==> src/rtl/lcd_cmd_scheduler.sv <==
// ---------------------------------------------------------------------------
// lcd_cmd_scheduler
// Buffers 31-bit LCD draw commands written by the CPU and hands them to the
// LCD engine one at a time. No command is issued until the panel init
// sequencer reports ready. After each issue the block waits for the engine's
// run-finish edge (or a timeout), then idles for GAP cycles before the next.
//
// Ports:
//   i_clk         system clock
//   i_rst         synchronous reset, active-high
//   i_push        enqueue request, i_cmd_in sampled when high
//   i_cmd_in      command word (opaque LCD_CRTL format)
//   i_ini_finish  panel ready level from the init sequencer
//   i_run_finish  engine finish, rising edge marks command complete
//   i_err_clr     one-cycle pulse clearing both sticky error flags
//   o_lcd_crtl    command presented to the engine, held until next issue
//   o_lcd_en      one-cycle issue strobe
//   o_full        FIFO holds 2**AW entries
//   o_empty       FIFO holds no entries
//   o_level       FIFO occupancy
//   o_busy        a command is in flight or the post-completion gap runs
//   o_ovf_err     sticky, a push was dropped at full
//   o_tmo_err     sticky, a command was abandoned on timeout
// ---------------------------------------------------------------------------
module lcd_cmd_scheduler #(
  parameter int AW      = 3,
  parameter int TIMEOUT = 1048576,
  parameter int GAP     = 2
) (
  input  logic          i_clk,
  input  logic          i_rst,
  input  logic          i_push,
  input  logic [30:0]   i_cmd_in,
  input  logic          i_ini_finish,
  input  logic          i_run_finish,
  input  logic          i_err_clr,
  output logic [30:0]   o_lcd_crtl,
  output logic          o_lcd_en,
  output logic          o_full,
  output logic          o_empty,
  output logic [AW:0]   o_level,
  output logic          o_busy,
  output logic          o_ovf_err,
  output logic          o_tmo_err
);

  localparam int DEPTH = 1 << AW;
  localparam int TW    = $clog2(TIMEOUT + 1);
  localparam int GW    = $clog2(GAP + 1);

  typedef enum logic [2:0] {
    S_WAIT_INI,
    S_IDLE,
    S_ISSUE,
    S_WAIT_DONE,
    S_GAP
  } state_t;

  state_t          r_state;
  state_t          w_next;

  logic [30:0]     r_mem [DEPTH];
  logic [AW-1:0]   r_wptr;
  logic [AW-1:0]   r_rptr;
  logic [AW:0]     r_level;
  logic [30:0]     r_lcd_crtl;
  logic            r_lcd_en;
  logic            r_ovf_err;
  logic            r_tmo_err;
  logic [TW-1:0]   r_tmo_cnt;
  logic [GW-1:0]   r_gap_cnt;
  logic            r_run_finish_d;

  logic            w_done;
  logic            w_full;
  logic            w_empty;
  logic            w_pop;
  logic            w_tmo_hit;
  logic            w_push_ok;
  logic            w_drop;

  assign w_done    = i_run_finish & ~r_run_finish_d;
  assign w_empty   = (r_level == '0);
  assign w_full    = (r_level == (AW+1)'(DEPTH));
  // A push at full is still taken when the head leaves in the same cycle.
  assign w_push_ok = i_push & (~w_full | w_pop);
  assign w_drop    = i_push & w_full & ~w_pop;

  // Next-state logic. The pop happens on the IDLE->ISSUE transition so the
  // head word is latched into o_lcd_crtl together with the strobe. A done
  // edge wins over a timeout landing in the same cycle.
  always_comb begin
    w_next    = r_state;
    w_pop     = 1'b0;
    w_tmo_hit = 1'b0;
    case (r_state)
      S_WAIT_INI: begin
        if (i_ini_finish) w_next = S_IDLE;
      end
      S_IDLE: begin
        if (!i_ini_finish) begin
          w_next = S_WAIT_INI;
        end else if (!w_empty) begin
          w_pop  = 1'b1;
          w_next = S_ISSUE;
        end
      end
      S_ISSUE: begin
        w_next = S_WAIT_DONE;
      end
      S_WAIT_DONE: begin
        if (w_done) begin
          w_next = S_GAP;
        end else if (r_tmo_cnt == TW'(TIMEOUT - 1)) begin
          w_tmo_hit = 1'b1;
          w_next    = S_GAP;
        end
      end
      S_GAP: begin
        if (r_gap_cnt == GW'(GAP - 1)) w_next = S_IDLE;
      end
      default: w_next = S_WAIT_INI;
    endcase
  end

  // State register.
  always_ff @(posedge i_clk) begin
    if (i_rst) r_state <= S_WAIT_INI;
    else       r_state <= w_next;
  end

  // FIFO storage has no reset; only the pointers define valid contents.
  always_ff @(posedge i_clk) begin
    if (w_push_ok) r_mem[r_wptr] <= i_cmd_in;
  end

  // FIFO pointers and occupancy. Push+pop together leaves the level alone.
  always_ff @(posedge i_clk) begin
    if (i_rst) begin
      r_wptr  <= '0;
      r_rptr  <= '0;
      r_level <= '0;
    end else begin
      if (w_push_ok) r_wptr <= r_wptr + AW'(1);
      if (w_pop)     r_rptr <= r_rptr + AW'(1);
      case ({w_push_ok, w_pop})
        2'b10:   r_level <= r_level + (AW+1)'(1);
        2'b01:   r_level <= r_level - (AW+1)'(1);
        default: r_level <= r_level;
      endcase
    end
  end

  // Issue strobe, command hold register, wait/gap counters and edge detect.
  // The timeout counter is zeroed in ISSUE so WAIT_DONE starts at 0; the gap
  // counter is held at 0 outside GAP so it always starts fresh.
  always_ff @(posedge i_clk) begin
    if (i_rst) begin
      r_lcd_en       <= 1'b0;
      r_lcd_crtl     <= '0;
      r_tmo_cnt      <= '0;
      r_gap_cnt      <= '0;
      r_run_finish_d <= 1'b0;
    end else begin
      r_run_finish_d <= i_run_finish;
      r_lcd_en       <= w_pop;
      if (w_pop) r_lcd_crtl <= r_mem[r_rptr];
      if (r_state == S_ISSUE)          r_tmo_cnt <= '0;
      else if (r_state == S_WAIT_DONE) r_tmo_cnt <= r_tmo_cnt + TW'(1);
      if (r_state == S_GAP) r_gap_cnt <= r_gap_cnt + GW'(1);
      else                  r_gap_cnt <= '0;
    end
  end

  // Sticky error flags; a set in the same cycle as a clear wins.
  always_ff @(posedge i_clk) begin
    if (i_rst) begin
      r_ovf_err <= 1'b0;
      r_tmo_err <= 1'b0;
    end else begin
      if (w_drop)         r_ovf_err <= 1'b1;
      else if (i_err_clr) r_ovf_err <= 1'b0;
      if (w_tmo_hit)      r_tmo_err <= 1'b1;
      else if (i_err_clr) r_tmo_err <= 1'b0;
    end
  end

  assign o_lcd_crtl = r_lcd_crtl;
  assign o_lcd_en   = r_lcd_en;
  assign o_full     = w_full;
  assign o_empty    = w_empty;
  assign o_level    = r_level;
  assign o_busy     = (r_state == S_ISSUE) || (r_state == S_WAIT_DONE) ||
                      (r_state == S_GAP);
  assign o_ovf_err  = r_ovf_err;
  assign o_tmo_err  = r_tmo_err;

endmodule
==> config.mk <==
export PLATFORM = ihp-sg13g2
export DESIGN_NAME = lcd_cmd_scheduler
export DESIGN_NICKNAME = d
export VERILOG_FILES = /design/src/rtl/lcd_cmd_scheduler.sv
export SDC_FILE = /design/constraint.sdc
export NUM_CORES = 1
export LEC_CHECK = 0
export ABC_AREA = 1
export BUFFER_PORTS_ARGS = -buffer_cell sg13g2_buf_2
export CAP_MARGIN = 20
export CORE_MARGIN = 20
export CORE_UTILIZATION = 60
export DETAILED_ROUTE_END_ITERATION = 16
export PLACE_DENSITY = 0.81
export SETUP_SLACK_MARGIN = 0.4
export SYNTH_ARGS = -nofsm -noshare
export SYNTH_HDL_FRONTEND = slang
export SYNTH_SLANG_ARGS = --single-unit
==> constraint.sdc <==
create_clock -name i_clk -period 1.4 [get_ports i_clk]
set_input_delay 0.21 -clock i_clk [delete_from_list [all_inputs] [get_ports i_clk]]
set_output_delay 0.21 -clock i_clk [all_outputs]
set_load 0.03 [all_outputs]
==> ihp-sg13g2_excerpts/config.mk <==
# From ihp-sg13g2/config.mk (excerpt)
# A value set with ?= is a default, which the design's own settings replace.
export DONT_USE_CELLS += \
sg13g2_lgcp_1 \
sg13g2_sighold \
sg13g2_slgcp_1 \
sg13g2_dfrbp_2
export IO_PLACER_V ?= Metal2
export IO_PLACER_H ?= Metal3
export MIN_ROUTING_LAYER    ?= Metal2
export MAX_ROUTING_LAYER    ?= Metal5
==> ihp-sg13g2_excerpts/tech.lef <==
# From ihp-sg13g2/lef/sg13g2_tech.lef (excerpt)
LAYER Metal2
  TYPE ROUTING ;
  DIRECTION VERTICAL ;
  PITCH 0.48 ;
  WIDTH 0.20 ;
END Metal2
LAYER Metal3
  TYPE ROUTING ;
  DIRECTION HORIZONTAL ;
  PITCH 0.42 ;
  WIDTH 0.20 ;
END Metal3
LAYER Metal4
  TYPE ROUTING ;
  DIRECTION VERTICAL ;
  PITCH 0.48 ;
  WIDTH 0.20 ;
END Metal4
LAYER Metal5
  TYPE ROUTING ;
  DIRECTION HORIZONTAL ;
  PITCH 0.42 ;
  WIDTH 0.20 ;
END Metal5
# From ihp-sg13g2/lef/sg13g2_stdcell.lef (excerpt)
SITE CoreSite
  CLASS CORE ;
  SIZE 0.48 BY 3.78 ;
END CoreSite
==> ihp-sg13g2_excerpts/setRC.tcl <==
# From ihp-sg13g2/setRC.tcl (excerpt)
# kohm/um and pF/um, for estimates until the routed wires are extracted.
set_layer_rc -layer Metal2 -resistance 2.53519E-03 -capacitance 1.69121E-04
set_layer_rc -layer Metal3 -resistance 1.54329E-03 -capacitance 1.82832E-04
set_layer_rc -layer Metal4 -resistance 6.31424E-04 -capacitance 1.66454E-04
set_layer_rc -layer Metal5 -resistance 6.84051E-04 -capacitance 8.57431E-05
set_wire_rc -signal -resistance 2.07259E-03 -capacitance 1.73072E-04
set_wire_rc -clock -resistance 2.48603E-03 -capacitance 1.44812E-04
==> ihp-sg13g2_excerpts/cells.lib <==
/* An excerpt, not the whole library; the values are those that the flow read. It holds, for a
   selection of cell families, the type with the most total area after synthesis (run 1). It also
   covers part of the worst setup path after layout (run 1). Delay tables are given for some arcs of
   that path, cut to the rows and columns near its slews and loads. Further tables are examples,
   with their first few index points only. Other cells, attributes and tables are omitted. */
/* ihp-sg13g2/lib/sg13g2_stdcell_typ_1p20V_25C.lib */
library (sg13g2_stdcell_typ_1p20V_25C) {
  delay_model : table_lookup;
  capacitive_load_unit (1,pf);
  leakage_power_unit : "1pW";
  time_unit : "1ns";
  voltage_unit : "1V";
  nom_temperature : 25;
  nom_voltage : 1.2;
  operating_conditions (sg13g2_stdcell_typ_1p20V_25C) {
    process : 1;
    temperature : 25;
    voltage : 1.2;
  }
  lu_table_template (TIMING_DELAY_7x7ds1) {
    variable_1 : input_net_transition;
    variable_2 : total_output_net_capacitance;
  }
  power_lut_template (passive_POWER_7x1ds1) {
    variable_1 : input_transition_time;
  }
  cell (sg13g2_a21oi_1) {
    area : 9.072;
    cell_leakage_power : 114.477;
    pin (Y) {
      direction : "output";
      function : "!((A1*A2)+B1)";
    }
    pin (A1) {
      direction : "input";
      capacitance : 0.00301392;
      rise_capacitance : 0.00298592;
      fall_capacitance : 0.00304192;
    }
    pin (A2) {
      direction : "input";
      capacitance : 0.00304949;
      rise_capacitance : 0.00309582;
      fall_capacitance : 0.00300316;
    }
    pin (B1) {
      direction : "input";
      capacitance : 0.00287829;
      rise_capacitance : 0.0029488;
      fall_capacitance : 0.00280779;
    }
  }
  cell (sg13g2_buf_2) {
    area : 9.072;
    pin (X) {
      direction : "output";
      function : "A";
      timing () {
        related_pin : "A";
        timing_sense : positive_unate;
        timing_type : combinational;
        cell_fall (TIMING_DELAY_7x7ds1) {
          index_1 ("0.0966, 0.174");
          index_2 ("0.001, 0.0468");
          values ( \
            "0.0973287, 0.160149", \
            "0.121182, 0.185907" \
          );
        }
      }
    }
    pin (A) {
      direction : "input";
      capacitance : 0.00261926;
      rise_capacitance : 0.002663;
      fall_capacitance : 0.00257552;
    }
  }
  cell (sg13g2_buf_4) {
    area : 14.5152;
    cell_leakage_power : 337.354;
    pin (X) {
      direction : "output";
      function : "A";
    }
    pin (A) {
      direction : "input";
      capacitance : 0.00370215;
      rise_capacitance : 0.0038592;
      fall_capacitance : 0.00354511;
    }
  }
  cell (sg13g2_dfrbpq_1) {
    area : 48.9888;
    cell_leakage_power : 510.516;
    pin (Q) {
      direction : "output";
      function : "IQ";
    }
    pin (CLK) {
      direction : "input";
      capacitance : 0.00276968;
      rise_capacitance : 0.00296935;
      fall_capacitance : 0.00253673;
      internal_power () {
        rise_power (passive_POWER_7x1ds1) {
          index_1 ("0.0186, 0.0966");
          values ( \
            "0.0110468, 0.0106605" \
          );
        }
      }
    }
    pin (D) {
      direction : "input";
      capacitance : 0.00141962;
      rise_capacitance : 0.00140953;
      fall_capacitance : 0.00142972;
    }
    pin (RESET_B) {
      direction : "input";
      capacitance : 0.00508666;
      rise_capacitance : 0.00509659;
      fall_capacitance : 0.00507838;
    }
    ff (IQ,IQN) {
      clear : "RESET_B'";
      clocked_on : "CLK";
      next_state : "D";
    }
  }
  cell (sg13g2_dfrbpq_2) {
    area : 50.8032;
    pin (Q) {
      direction : "output";
      function : "IQ";
      timing () {
        related_pin : "CLK";
        timing_sense : non_unate;
        timing_type : rising_edge;
        cell_fall (TIMING_DELAY_7x7ds1) {
          index_1 ("0.0186, 0.0966");
          index_2 ("0.001, 0.0468, 0.078");
          values ( \
            "0.166796, 0.229169, 0.264228", \
            "0.204373, 0.266674, 0.301771" \
          );
        }
      }
    }
    pin (CLK) {
      direction : "input";
      capacitance : 0.00277906;
      rise_capacitance : 0.00297907;
      fall_capacitance : 0.00254571;
    }
    pin (D) {
      direction : "input";
      capacitance : 0.00142328;
      rise_capacitance : 0.00141333;
      fall_capacitance : 0.00143324;
    }
    pin (RESET_B) {
      direction : "input";
      capacitance : 0.00513072;
      rise_capacitance : 0.00514108;
      fall_capacitance : 0.00512209;
    }
    ff (IQ,IQN) {
      clear : "RESET_B'";
      clocked_on : "CLK";
      next_state : "D";
    }
  }
  cell (sg13g2_inv_2) {
    area : 7.2576;
    pin (Y) {
      direction : "output";
      function : "!(A)";
      timing () {
        related_pin : "A";
        timing_sense : negative_unate;
        timing_type : combinational;
        cell_fall (TIMING_DELAY_7x7ds1) {
          index_1 ("0.0186, 0.0966, 0.174");
          index_2 ("0.001, 0.0468");
          values ( \
            "0.0173028, 0.0716669", \
            "0.0342181, 0.117249", \
            "0.0429622, 0.15119" \
          );
        }
      }
    }
    pin (A) {
      direction : "input";
      capacitance : 0.00567488;
      rise_capacitance : 0.0057764;
      fall_capacitance : 0.00557335;
    }
  }
  cell (sg13g2_inv_4) {
    area : 10.8864;
    pin (Y) {
      direction : "output";
      function : "!(A)";
      timing () {
        related_pin : "A";
        timing_sense : negative_unate;
        timing_type : combinational;
        cell_rise (TIMING_DELAY_7x7ds1) {
          index_1 ("0.0186, 0.0966");
          index_2 ("0.001, 0.0936");
          values ( \
            "0.01671, 0.0844096", \
            "0.031066, 0.126824" \
          );
        }
      }
    }
    pin (A) {
      direction : "input";
      capacitance : 0.0112211;
      rise_capacitance : 0.0114223;
      fall_capacitance : 0.0110198;
    }
  }
  cell (sg13g2_nand2_1) {
    area : 7.2576;
    cell_leakage_power : 81.2456;
    pin (Y) {
      direction : "output";
      function : "!(A*B)";
    }
    pin (A) {
      direction : "input";
      capacitance : 0.00288593;
      rise_capacitance : 0.00292764;
      fall_capacitance : 0.00284422;
    }
    pin (B) {
      direction : "input";
      capacitance : 0.00297812;
      rise_capacitance : 0.00309603;
      fall_capacitance : 0.0028602;
    }
  }
  cell (sg13g2_nand2_2) {
    area : 10.8864;
    pin (Y) {
      direction : "output";
      function : "!(A*B)";
      timing () {
        related_pin : "A";
        timing_sense : negative_unate;
        timing_type : combinational;
        cell_fall (TIMING_DELAY_7x7ds1) {
          index_1 ("0.0186, 0.0966, 0.174");
          index_2 ("0.001, 0.0468");
          values ( \
            "0.027759, 0.128487", \
            "0.0486642, 0.169885", \
            "0.0604594, 0.205843" \
          );
        }
      }
    }
    pin (A) {
      direction : "input";
      capacitance : 0.00559162;
      rise_capacitance : 0.00568422;
      fall_capacitance : 0.00549903;
    }
    pin (B) {
      direction : "input";
      capacitance : 0.00571313;
      rise_capacitance : 0.00595231;
      fall_capacitance : 0.00547395;
    }
  }
  cell (sg13g2_nor2_2) {
    area : 10.8864;
    pin (Y) {
      direction : "output";
      function : "!(A+B)";
      timing () {
        related_pin : "A";
        timing_sense : negative_unate;
        timing_type : combinational;
        cell_rise (TIMING_DELAY_7x7ds1) {
          index_1 ("0.0186, 0.0966");
          index_2 ("0.001, 0.0234");
          values ( \
            "0.0393946, 0.106203", \
            "0.0627281, 0.136898" \
          );
        }
      }
    }
    pin (A) {
      direction : "input";
      capacitance : 0.00580332;
      rise_capacitance : 0.0057576;
      fall_capacitance : 0.00584904;
    }
    pin (B) {
      direction : "input";
      capacitance : 0.00560432;
      rise_capacitance : 0.00575112;
      fall_capacitance : 0.00545751;
    }
  }
  cell (sg13g2_o21ai_1) {
    area : 9.072;
    cell_leakage_power : 126.64;
    pin (Y) {
      direction : "output";
      function : "!((A1+A2)*B1)";
      timing () {
        related_pin : "A2";
        timing_sense : negative_unate;
        timing_type : combinational;
        cell_rise (TIMING_DELAY_7x7ds1) {
          index_1 ("0.0186, 0.0966");
          index_2 ("0.001, 0.0234");
          values ( \
            "0.0584838, 0.216364", \
            "0.0878974, 0.251992" \
          );
        }
      }
    }
    pin (A1) {
      direction : "input";
      capacitance : 0.00337155;
      rise_capacitance : 0.00346418;
      fall_capacitance : 0.00327892;
    }
    pin (A2) {
      direction : "input";
      capacitance : 0.0033406;
      rise_capacitance : 0.00352754;
      fall_capacitance : 0.00315366;
    }
    pin (B1) {
      direction : "input";
      capacitance : 0.00320963;
      rise_capacitance : 0.00329962;
      fall_capacitance : 0.00311964;
    }
  }
}
The excerpt's cells in the synthesized netlist (run 1):

Instances and area
* dfrbpq_1: count 319, area 15627.4 um^2
* nand2_1: count 355, area 2576.4 um^2
* o21ai_1: count 276, area 2503.9 um^2
* a21oi_1: count 98, area 889.1 um^2
* buf_4: count 28, area 406.4 um^2
* buf_2: count 33, area 299.4 um^2
* nor2_2: count 6, area 65.3 um^2
* nand2_2: count 4, area 43.5 um^2
* inv_2: count 3, area 21.8 um^2
* types not in the excerpt (21): count 489, area 4150.7 um^2
* all cells: count 1611, area 26583.9 um^2

Worst setup path after layout (run 1), arc by arc:

Extracted parasitics: loads include the wires, and delays are computed at the effective capacitance, not at the whole load.

* path type: register to register
* launch clock arrival: 0.3112 ns

Arcs
* dfrbpq_2: arc CLK to Q, edges rise to fall, wire delay to the input 0.0000 ns, input slew 0.0275 ns, output load 0.0223 pF, cell delay 0.1998 ns
* inv_4: arc A to Y, edges fall to rise, wire delay to the input 0.0004 ns, input slew 0.0467 ns, output load 0.0282 pF, cell delay 0.0444 ns
* nand2_2: arc A to Y, edges rise to fall, wire delay to the input 0.0006 ns, input slew 0.0395 ns, output load 0.0143 pF, cell delay 0.0642 ns
* nor2_2: arc A to Y, edges fall to rise, wire delay to the input 0.0004 ns, input slew 0.0573 ns, output load 0.0143 pF, cell delay 0.0926 ns
* inv_2: arc A to Y, edges rise to fall, wire delay to the input 0.0002 ns, input slew 0.0773 ns, output load 0.0110 pF, cell delay 0.0466 ns
* nand2_2: arc A to Y, edges fall to rise, wire delay to the input 0.0001 ns, input slew 0.0318 ns, output load 0.0080 pF, cell delay 0.0343 ns
* nand2_2: arc A to Y, edges rise to fall, wire delay to the input 0.0001 ns, input slew 0.0364 ns, output load 0.0274 pF, cell delay 0.0932 ns
* nor2_2: arc B to Y, edges fall to rise, wire delay to the input 0.0002 ns, input slew 0.0929 ns, output load 0.0207 pF, cell delay 0.1215 ns
* nand3_1: arc A to Y, edges rise to fall, wire delay to the input 0.0005 ns, input slew 0.1091 ns, output load 0.0159 pF, cell delay 0.1725 ns
* buf_2: arc A to X, edges fall to fall, wire delay to the input 0.0001 ns, input slew 0.1610 ns, output load 0.0111 pF, cell delay 0.1313 ns
* buf_8: arc A to X, edges fall to fall, wire delay to the input 0.0001 ns, input slew 0.0344 ns, output load 0.0367 pF, cell delay 0.0827 ns
* buf_8: arc A to X, edges fall to fall, wire delay to the input 0.0011 ns, input slew 0.0288 ns, output load 0.0298 pF, cell delay 0.0780 ns
* o21ai_1: arc A2 to Y, edges fall to rise, wire delay to the input 0.0004 ns, input slew 0.0263 ns, output load 0.0196 pF, cell delay 0.1932 ns

* arrival time: 1.6701 ns
* data required time: 1.5368 ns
* slack: -0.1333 ns

==> results of run 1 <==
-- cell type report --
class                   count  area (um^2)  share of cell area (%)
tie cells                 319         2320                    5.97
multi-input cells        1103        10100                    26.0
flip-flops and latches    319        15700                    40.3
clock buffers              49         2030                    5.22
repair buffers            381         8270                    21.3
clock inverters             1         5.44                  0.0140
inverters                  76          461                    1.19
-- per-layer routing --
layer   wire (um)  share of wire (%)
Metal2      40100                 48
Metal3      30600                 36
Metal4      13400                 16
Metal5        143               0.17
-- per-stage QoR --
step           utilization, %  setup TNS (ps)  cell area, um^2  hold slack [ps]  setup WS, ps
4_1_cts                  79.8               0            34200             41.5           115
3_3_place_gp             71.5               0            30700              272          41.6
2_1_floorplan               -               0            30100              256          85.9
3_5_place_dp             71.5           -36.1            30700              277         -19.5
6_report                 90.4           -6360            38800             88.1          -133
5_1_grt                  90.4          -20470            38800             63.7          -217
-- worst max-delay path: cells and delay by family (launching register included) --
family | cells | cell delay [ps]
and+or+nand+nor | 6 | 560
buffers and inverters | 5 | 380
AOI/OAI and AO/OA | 1 | 190
DFF | 1 | 200
-- worst max path at each step --
stage                        end  slack [ps]  depth (start not counted)
finish              r_mem[0][11]        -130                         12
global route         r_mem[0][0]        -220                         12
global placement    r_mem[5][19]          40                         11
detailed placement  r_mem[6][22]         -20                         11
floorplan           r_mem[0][10]          90                         10
CTS                  r_mem[0][9]         120                         13
-- report_power, final --
group,total [uW],internal (uW),switching [uW]
combinational,3300,1470,1830
sequential,15100,14300,763
clock,7500,4620,2880
-- synth_stat cells (all sizes together) --
master  instances
dfrbpq        319
nor4            1
nand4           4
xnor2           1
and3            1
inv            76
tiehi           1
nand2         359
nor2b          11
a21o            2
o21ai         276
a221oi          8
nand2b        109
and2            1
a21oi          98
nor2           49
a22oi          18
nand3         142
nand3b          2
buf           112
nor3           21
-- cell families after synthesis --
kind of cell / Yosys count / share of synthesized area (%)
and+or+nand+nor: 700 / 21.4
AOI/OAI and AO/OA: 402 / 14.0
DFF: 319 / 58.8
buffers and inverters: 188 / 5.69
xor gates and xnor gates: 1 / 0.0546
other: 1 / 0.0273
-- repair_timing --
action	4_1_cts	5_1_grt
resized for setup	145	400
setup buffers	38	78
endpoints found under the setup margin	311	318
pin swaps	20	76
-- sequential cells by signal, summed over array words and instances, names as in the netlist --
register and count:
r_tmo_cnt 21, r_gap_cnt 2, o_tmo_err 1, r_run_finish_d 1, o_ovf_err 1, o_level 4
r_rptr 3, o_lcd_en 1, o_lcd_crtl 31, r_state 3, r_wptr 3, r_mem 248
==> impl_metrics.py, run 1 <==
metrics = {
    "outcome": {
        "outcome": "complete, but fails checks",
        "violations": "setup timing",
    },
    "floorplanning": {
        "die_width_um": 250,
        "core.rowCount": 54,
        "coreArea_um2": 42900,
        "die_area_um2": 62700,
        "tap_cells": 0,
        "chipHeight_um": 250,
        "start_util_pct": 61.9,
        "pin_count": 78,
    },
    "grt": {
        "grt_pass1_vias": 12750,
        "grt_pass1_wl_um": 85600,
        "antenna_found_initial": 0,
        "gr-total-overflow": 0,
        "grt_max_degree": 9,
        "grt_use_total_pct": 11.4,
        "grt_use_metal3_pct": 17.0,
        "grt.metal2_usage_pct": 29.7,
        "globalRoute.busiestLayer": "Metal2",
        "grt_use_metal4_pct": 0.356,
    },
    "sta": {
        "fin_skew_ps": 12.5,
        "slew_viol_final": 0,
        "setup_viol": 141,
        "rsz0062_at_grt": "yes",
        "hold_violations": 0,
        "fin_ws_ps": -133,
        "slew_headroom_pct": 87.9,
        "fin_crit_ps": 1530,
        "tightest_slew_ps": 303,
        "fmaxAchievable_mhz": 652,
        "drv_fanout": 0,
        "fin_crit_sh_pct": 110,
    },
    "final_layout": {
        "fin_cells": 2248,
        "layout_commonest_cell": "tiehi",
        "drive_gt1_share_pct": 24.8,
        "layout.nets": 2286,
        "diodes": 0,
        "fill_cells": 832,
        "final_cell_mix": "tiehi, dfrbpq_1, o21ai_1",
        "syn2layout_area_growth_pct": 46.0,
    },
    "setup_path": {
        "cp_slowest_cell": "dfrbpq_2",
        "crit_arrival_ps": 1670,
        "reg2reg_from": "r_state[1]",
        "worstSetupEndpointType": "flip-flop",
        "worstReg2RegEnd": "r_mem[0][11]",
        "reg2regPathDepth": 12,
        "path_max_fanout": 4,
        "reg2reg_slack_ps": -130,
        "critPathMaxStageDelay_ps": 200,
        "path_cells": "inv_4, nand2_2, nor2_2, inv_2, nand2_2, nand2_2, nor2_2, nand3_1, buf_2, buf_8, buf_8, o21ai_1",
        "path_common_cell": "nand2_2",
        "start_kind": "flip-flop",
        "startpoint": "r_state[1]",
        "worstPathRequired_ps": 1540,
        "worstSetupPathType": "reg -> reg",
    },
    "clock_tree": {
        "clockBufferDepth": 3,
        "cts_buffers": 49,
        "cts_root_buf": "buf_8",
        "cts_max_level": 3,
        "path_clk_slew_ps": 30,
        "cts.sink_count": 319,
        "cts_tree": "built",
        "clk_latency_ps": 320,
        "cts_hold_buffers": 0,
    },
    "detailed_routing": {
        "route.detailed.drc": 0,
        "num_vias": 16042,
        "postRouteWirelength_um": 84200,
        "viasPerCell": 7.14,
        "wire_per_inst_um": 37.5,
        "ant_nets": 0,
        "first_pass_iters": 5,
        "first_iter_violations": 1945,
    },
    "synth": {
        "seq_area_frac_synth_pct": 58.8,
        "syn_inst": 1611,
        "yosysWarningCount": 1,
        "synth.distinct_cells": 30,
        "ys_ff_latch": 319,
        "yosys.area.top_type_share_pct": 58.8,
        "syn_area_per_cell_um2": 16.5,
        "syn_area_um2": 26600,
        "ys_top_cells_by_area": "dfrbpq_1, nand2_1, o21ai_1",
        "yosys.area.top_type": "dfrbpq_1",
    },
    "power": {
        "power_leakage_uw": 0.741,
        "finalPower_uw": 25900,
        "ir_drop_mv": 18.6,
        "power_density_nw_per_um2": 666,
    },
    "placement": {
        "place.detailed.hpwl_um": 37900,
        "gp_congestion": 0.477,
        "dp_cells": 2082,
        "numPortBuffers": 77,
    },
    "worst_hold_path": {
        "hold_depth": 2,
        "min_from": "i_rst",
        "hp-class": "in -> reg",
        "hold-path-endpoint": "o_lcd_crtl[6]",
    },
    "flow_run": {
        "cap_violations": 0,
    },
}
Note: power is estimated with default switching activity, not from simulation.
==> run 2, diff against run 1 <==
--- a/config.mk
+++ b/config.mk
@@ -10,6 +10,7 @@
 export CAP_MARGIN = 20
 export CORE_MARGIN = 20
 export CORE_UTILIZATION = 60
+export CTS_BUF_LIST = sg13g2_buf_4
 export DETAILED_ROUTE_END_ITERATION = 16
 export PLACE_DENSITY = 0.81
 export SETUP_SLACK_MARGIN = 0.4
==> run 2 against run 1 <==
Net effect: the run still ends with setup timing unresolved; largest power group unchanged; largest cell class unchanged; die area did not move; cell count rose by 4.6%; worst hold slack improved by 25 ps; first-iteration DRC count rose by 16%; clock skew rose by 31 ps; utilization rose by 0.41 points.
==> impl_metrics.py, run 2 (synthesized netlist as in run 1, its figures left out) <==
metrics = {
    "grt": {
        "grt_use_total_pct": 14.0,
        "grt.metal2_usage_pct": 37.2,
        "grt_use_metal3_pct": 19.0,
        "gr-total-overflow": 0,
        "globalRoute.busiestLayer": "Metal2",
        "grt_pass1_wl_um": 102000,
        "antenna_found_initial": 0,
        "grt_pass1_vias": 14094,
        "grt_use_metal4_pct": 1.98,
        "grt_max_degree": 9,
    },
    "sta": {
        "fin_crit_ps": 1630,
        "hold_violations": 0,
        "setup_viol": 256,
        "fin_crit_sh_pct": 116,
        "timing.hold.ws_ps": 113,
        "slew_headroom_pct": 86.7,
        "fin_skew_ps": 43.4,
        "fin_ws_ps": -231,
        "fmaxAchievable_mhz": 613,
        "slew_viol_final": 0,
        "tightest_slew_ps": 332,
        "drv_fanout": 0,
        "rsz0062_at_grt": "yes",
    },
    "placement": {
        "place.detailed.hpwl_um": 37900,
        "gp_congestion": 0.477,
        "dp_slack_ps": -19.5,
        "numPortBuffers": 77,
    },
    "setup_path": {
        "worstSetupEndpointType": "flip-flop",
        "start_kind": "flip-flop",
        "cp_slowest_cell": "dfrbpq_2",
        "path_max_fanout": 6,
        "critPathMaxStageDelay_ps": 240,
        "path_cells": "inv_4, nor4_2, nand2_2, nand2_2, nor2_2, buf_2, buf_2, nand2_2, buf_8, buf_16, buf_16, nand2_1, o21ai_1",
        "worstPathRequired_ps": 1670,
        "path_common_cell": "nand2_2",
        "startpoint": "o_level[3]",
        "worstSetupPathType": "reg -> reg",
        "reg2reg_from": "o_level[3]",
        "crit_arrival_ps": 1900,
    },
    "clock_tree": {
        "clockBufferDepth": 3,
        "path_clk_slew_ps": 60,
        "cts.sink_count": 319,
        "cts_max_level": 3,
        "cts_tree": "built",
        "clk_latency_ps": 450,
        "cts_buffers": 64,
        "cts_root_buf": "buf_4",
    },
    "detailed_routing": {
        "wl_metal3_um": 32700,
        "route.detailed.drc": 0,
        "first_iter_violations": 2261,
        "num_vias": 16718,
        "wl_metal4_um": 17300,
        "viasPerCell": 7.11,
        "postRouteWirelength_um": 91700,
        "first_pass_iters": 7,
        "wire_per_inst_um": 39.0,
        "drt-metal2-wl_um": 41500,
        "ant_nets": 0,
    },
    "outcome": {
        "outcome": "complete, but fails checks",
        "violations": "setup timing",
    },
    "worst_hold_path": {
        "min_from": "i_cmd_in[26]",
        "hp-class": "in -> reg",
    },
    "floorplanning": {
        "chipHeight_um": 250,
        "coreArea_um2": 42900,
        "pin_count": 78,
        "start_util_pct": 61.9,
        "die_area_um2": 62700,
        "tap_cells": 0,
        "core.rowCount": 54,
        "die_width_um": 250,
    },
    "final_layout": {
        "diodes": 0,
        "layout.nets": 2354,
        "final_cell_mix": "tiehi, dfrbpq_1, o21ai_1",
        "largest_reg_flops": 248,
        "multiInputGateArea_um2": 10200,
        "seq_area_um2": 15700,
        "layout_commonest_cell": "tiehi",
        "fill_cells": 849,
        "top_register": "r_mem",
        "drive_gt1_share_pct": 28.2,
        "postLayoutCoreUtil_pct": 90.8,
        "syn2layout_area_growth_pct": 46.6,
    },
    "power": {
        "power_density_nw_per_um2": 588,
        "ir_drop_mv": 9.09,
        "power_leakage_uw": 0.713,
    },
    "flow_run": {
        "cap_violations": 0,
    },
}
[run 2: changes by cell type in the layout (fill, tap and decap cells not counted), moves of 9 or more]
cell and change:
inv_1 +17, inv_2 +16, buf_2 -9, dfrbpq_1 -15
a21oi_1 -16, buf_16 -44, nor3_2 +10, buf_8 +22
buf_4 +74, nor3_1 -10, dfrbpq_2 +15, a21oi_2 +16
buf_1 +22
[run 2: final cells by class]
cell class	instances	area share (%)
Tie cell	319	5.94
Clock inverter	36	0.586
Timing Repair Buffer	434	23.3
Sequential cell	319	40.2
Inverter	76	1.22
Multi-Input combinational cell	1103	26.3
Clock buffer	65	2.42
[run 2: stage by stage]
step                cell area (um^2)  total power (uW)  setup TNS [ps]  instances
finish                         39000             22900          -16620       2352
global route                   39000             23400          -28960       2352
CTS                            36000             21200               0       2287
detailed placement             30700             17000           -36.1       2082
global placement               30700             16900               0       2082
floorplan                      30100             16500               0       1929
[run 2: critical path, delay by kind of cell, from the launching register on]
family	cells	cell delay, ps
AO/OA/AOI/OAI	1	100
buffers and inverters	6	480
AND/OR/NAND/NOR	6	630
flip-flops	1	240
[run 2: where the power goes]
group	switching (uW)	internal [uW]
Combinational	1920	1530
Clock	2670	1820
Sequential	788	14200
[run 2: what timing repair did]
| action | 4_1_cts | 5_1_grt |
|---|---|---|
| cloned | 0 | 0 |
| endpoints found under the hold margin | 7 | 0 |
| endpoints found under the setup margin | 313 | 343 |
| resized for setup | 319 | 339 |
| setup buffers | 100 | 65 |
| hold buffers | 4 | 0 |
| pin swaps | 47 | 80 |
[run 2: path summary, 6_finish.rpt]
check | end | slack (ps) | cells after the start
worst max-delay path | r_mem[7][27] | -230 | 13
worst min-delay path | r_mem[6][26] | 110 | 3
worst max register to register | r_mem[7][27] | -230 | 13
worst min register to register | r_mem[4][2] | 290 | 2
[run 2: metal layers]
layer | share of wire, % | up-vias
Metal1 | - | 6777
Metal2 | 45 | 7951
Metal3 | 36 | 1934
Metal4 | 19 | 56
Metal5 | 0.32 | -
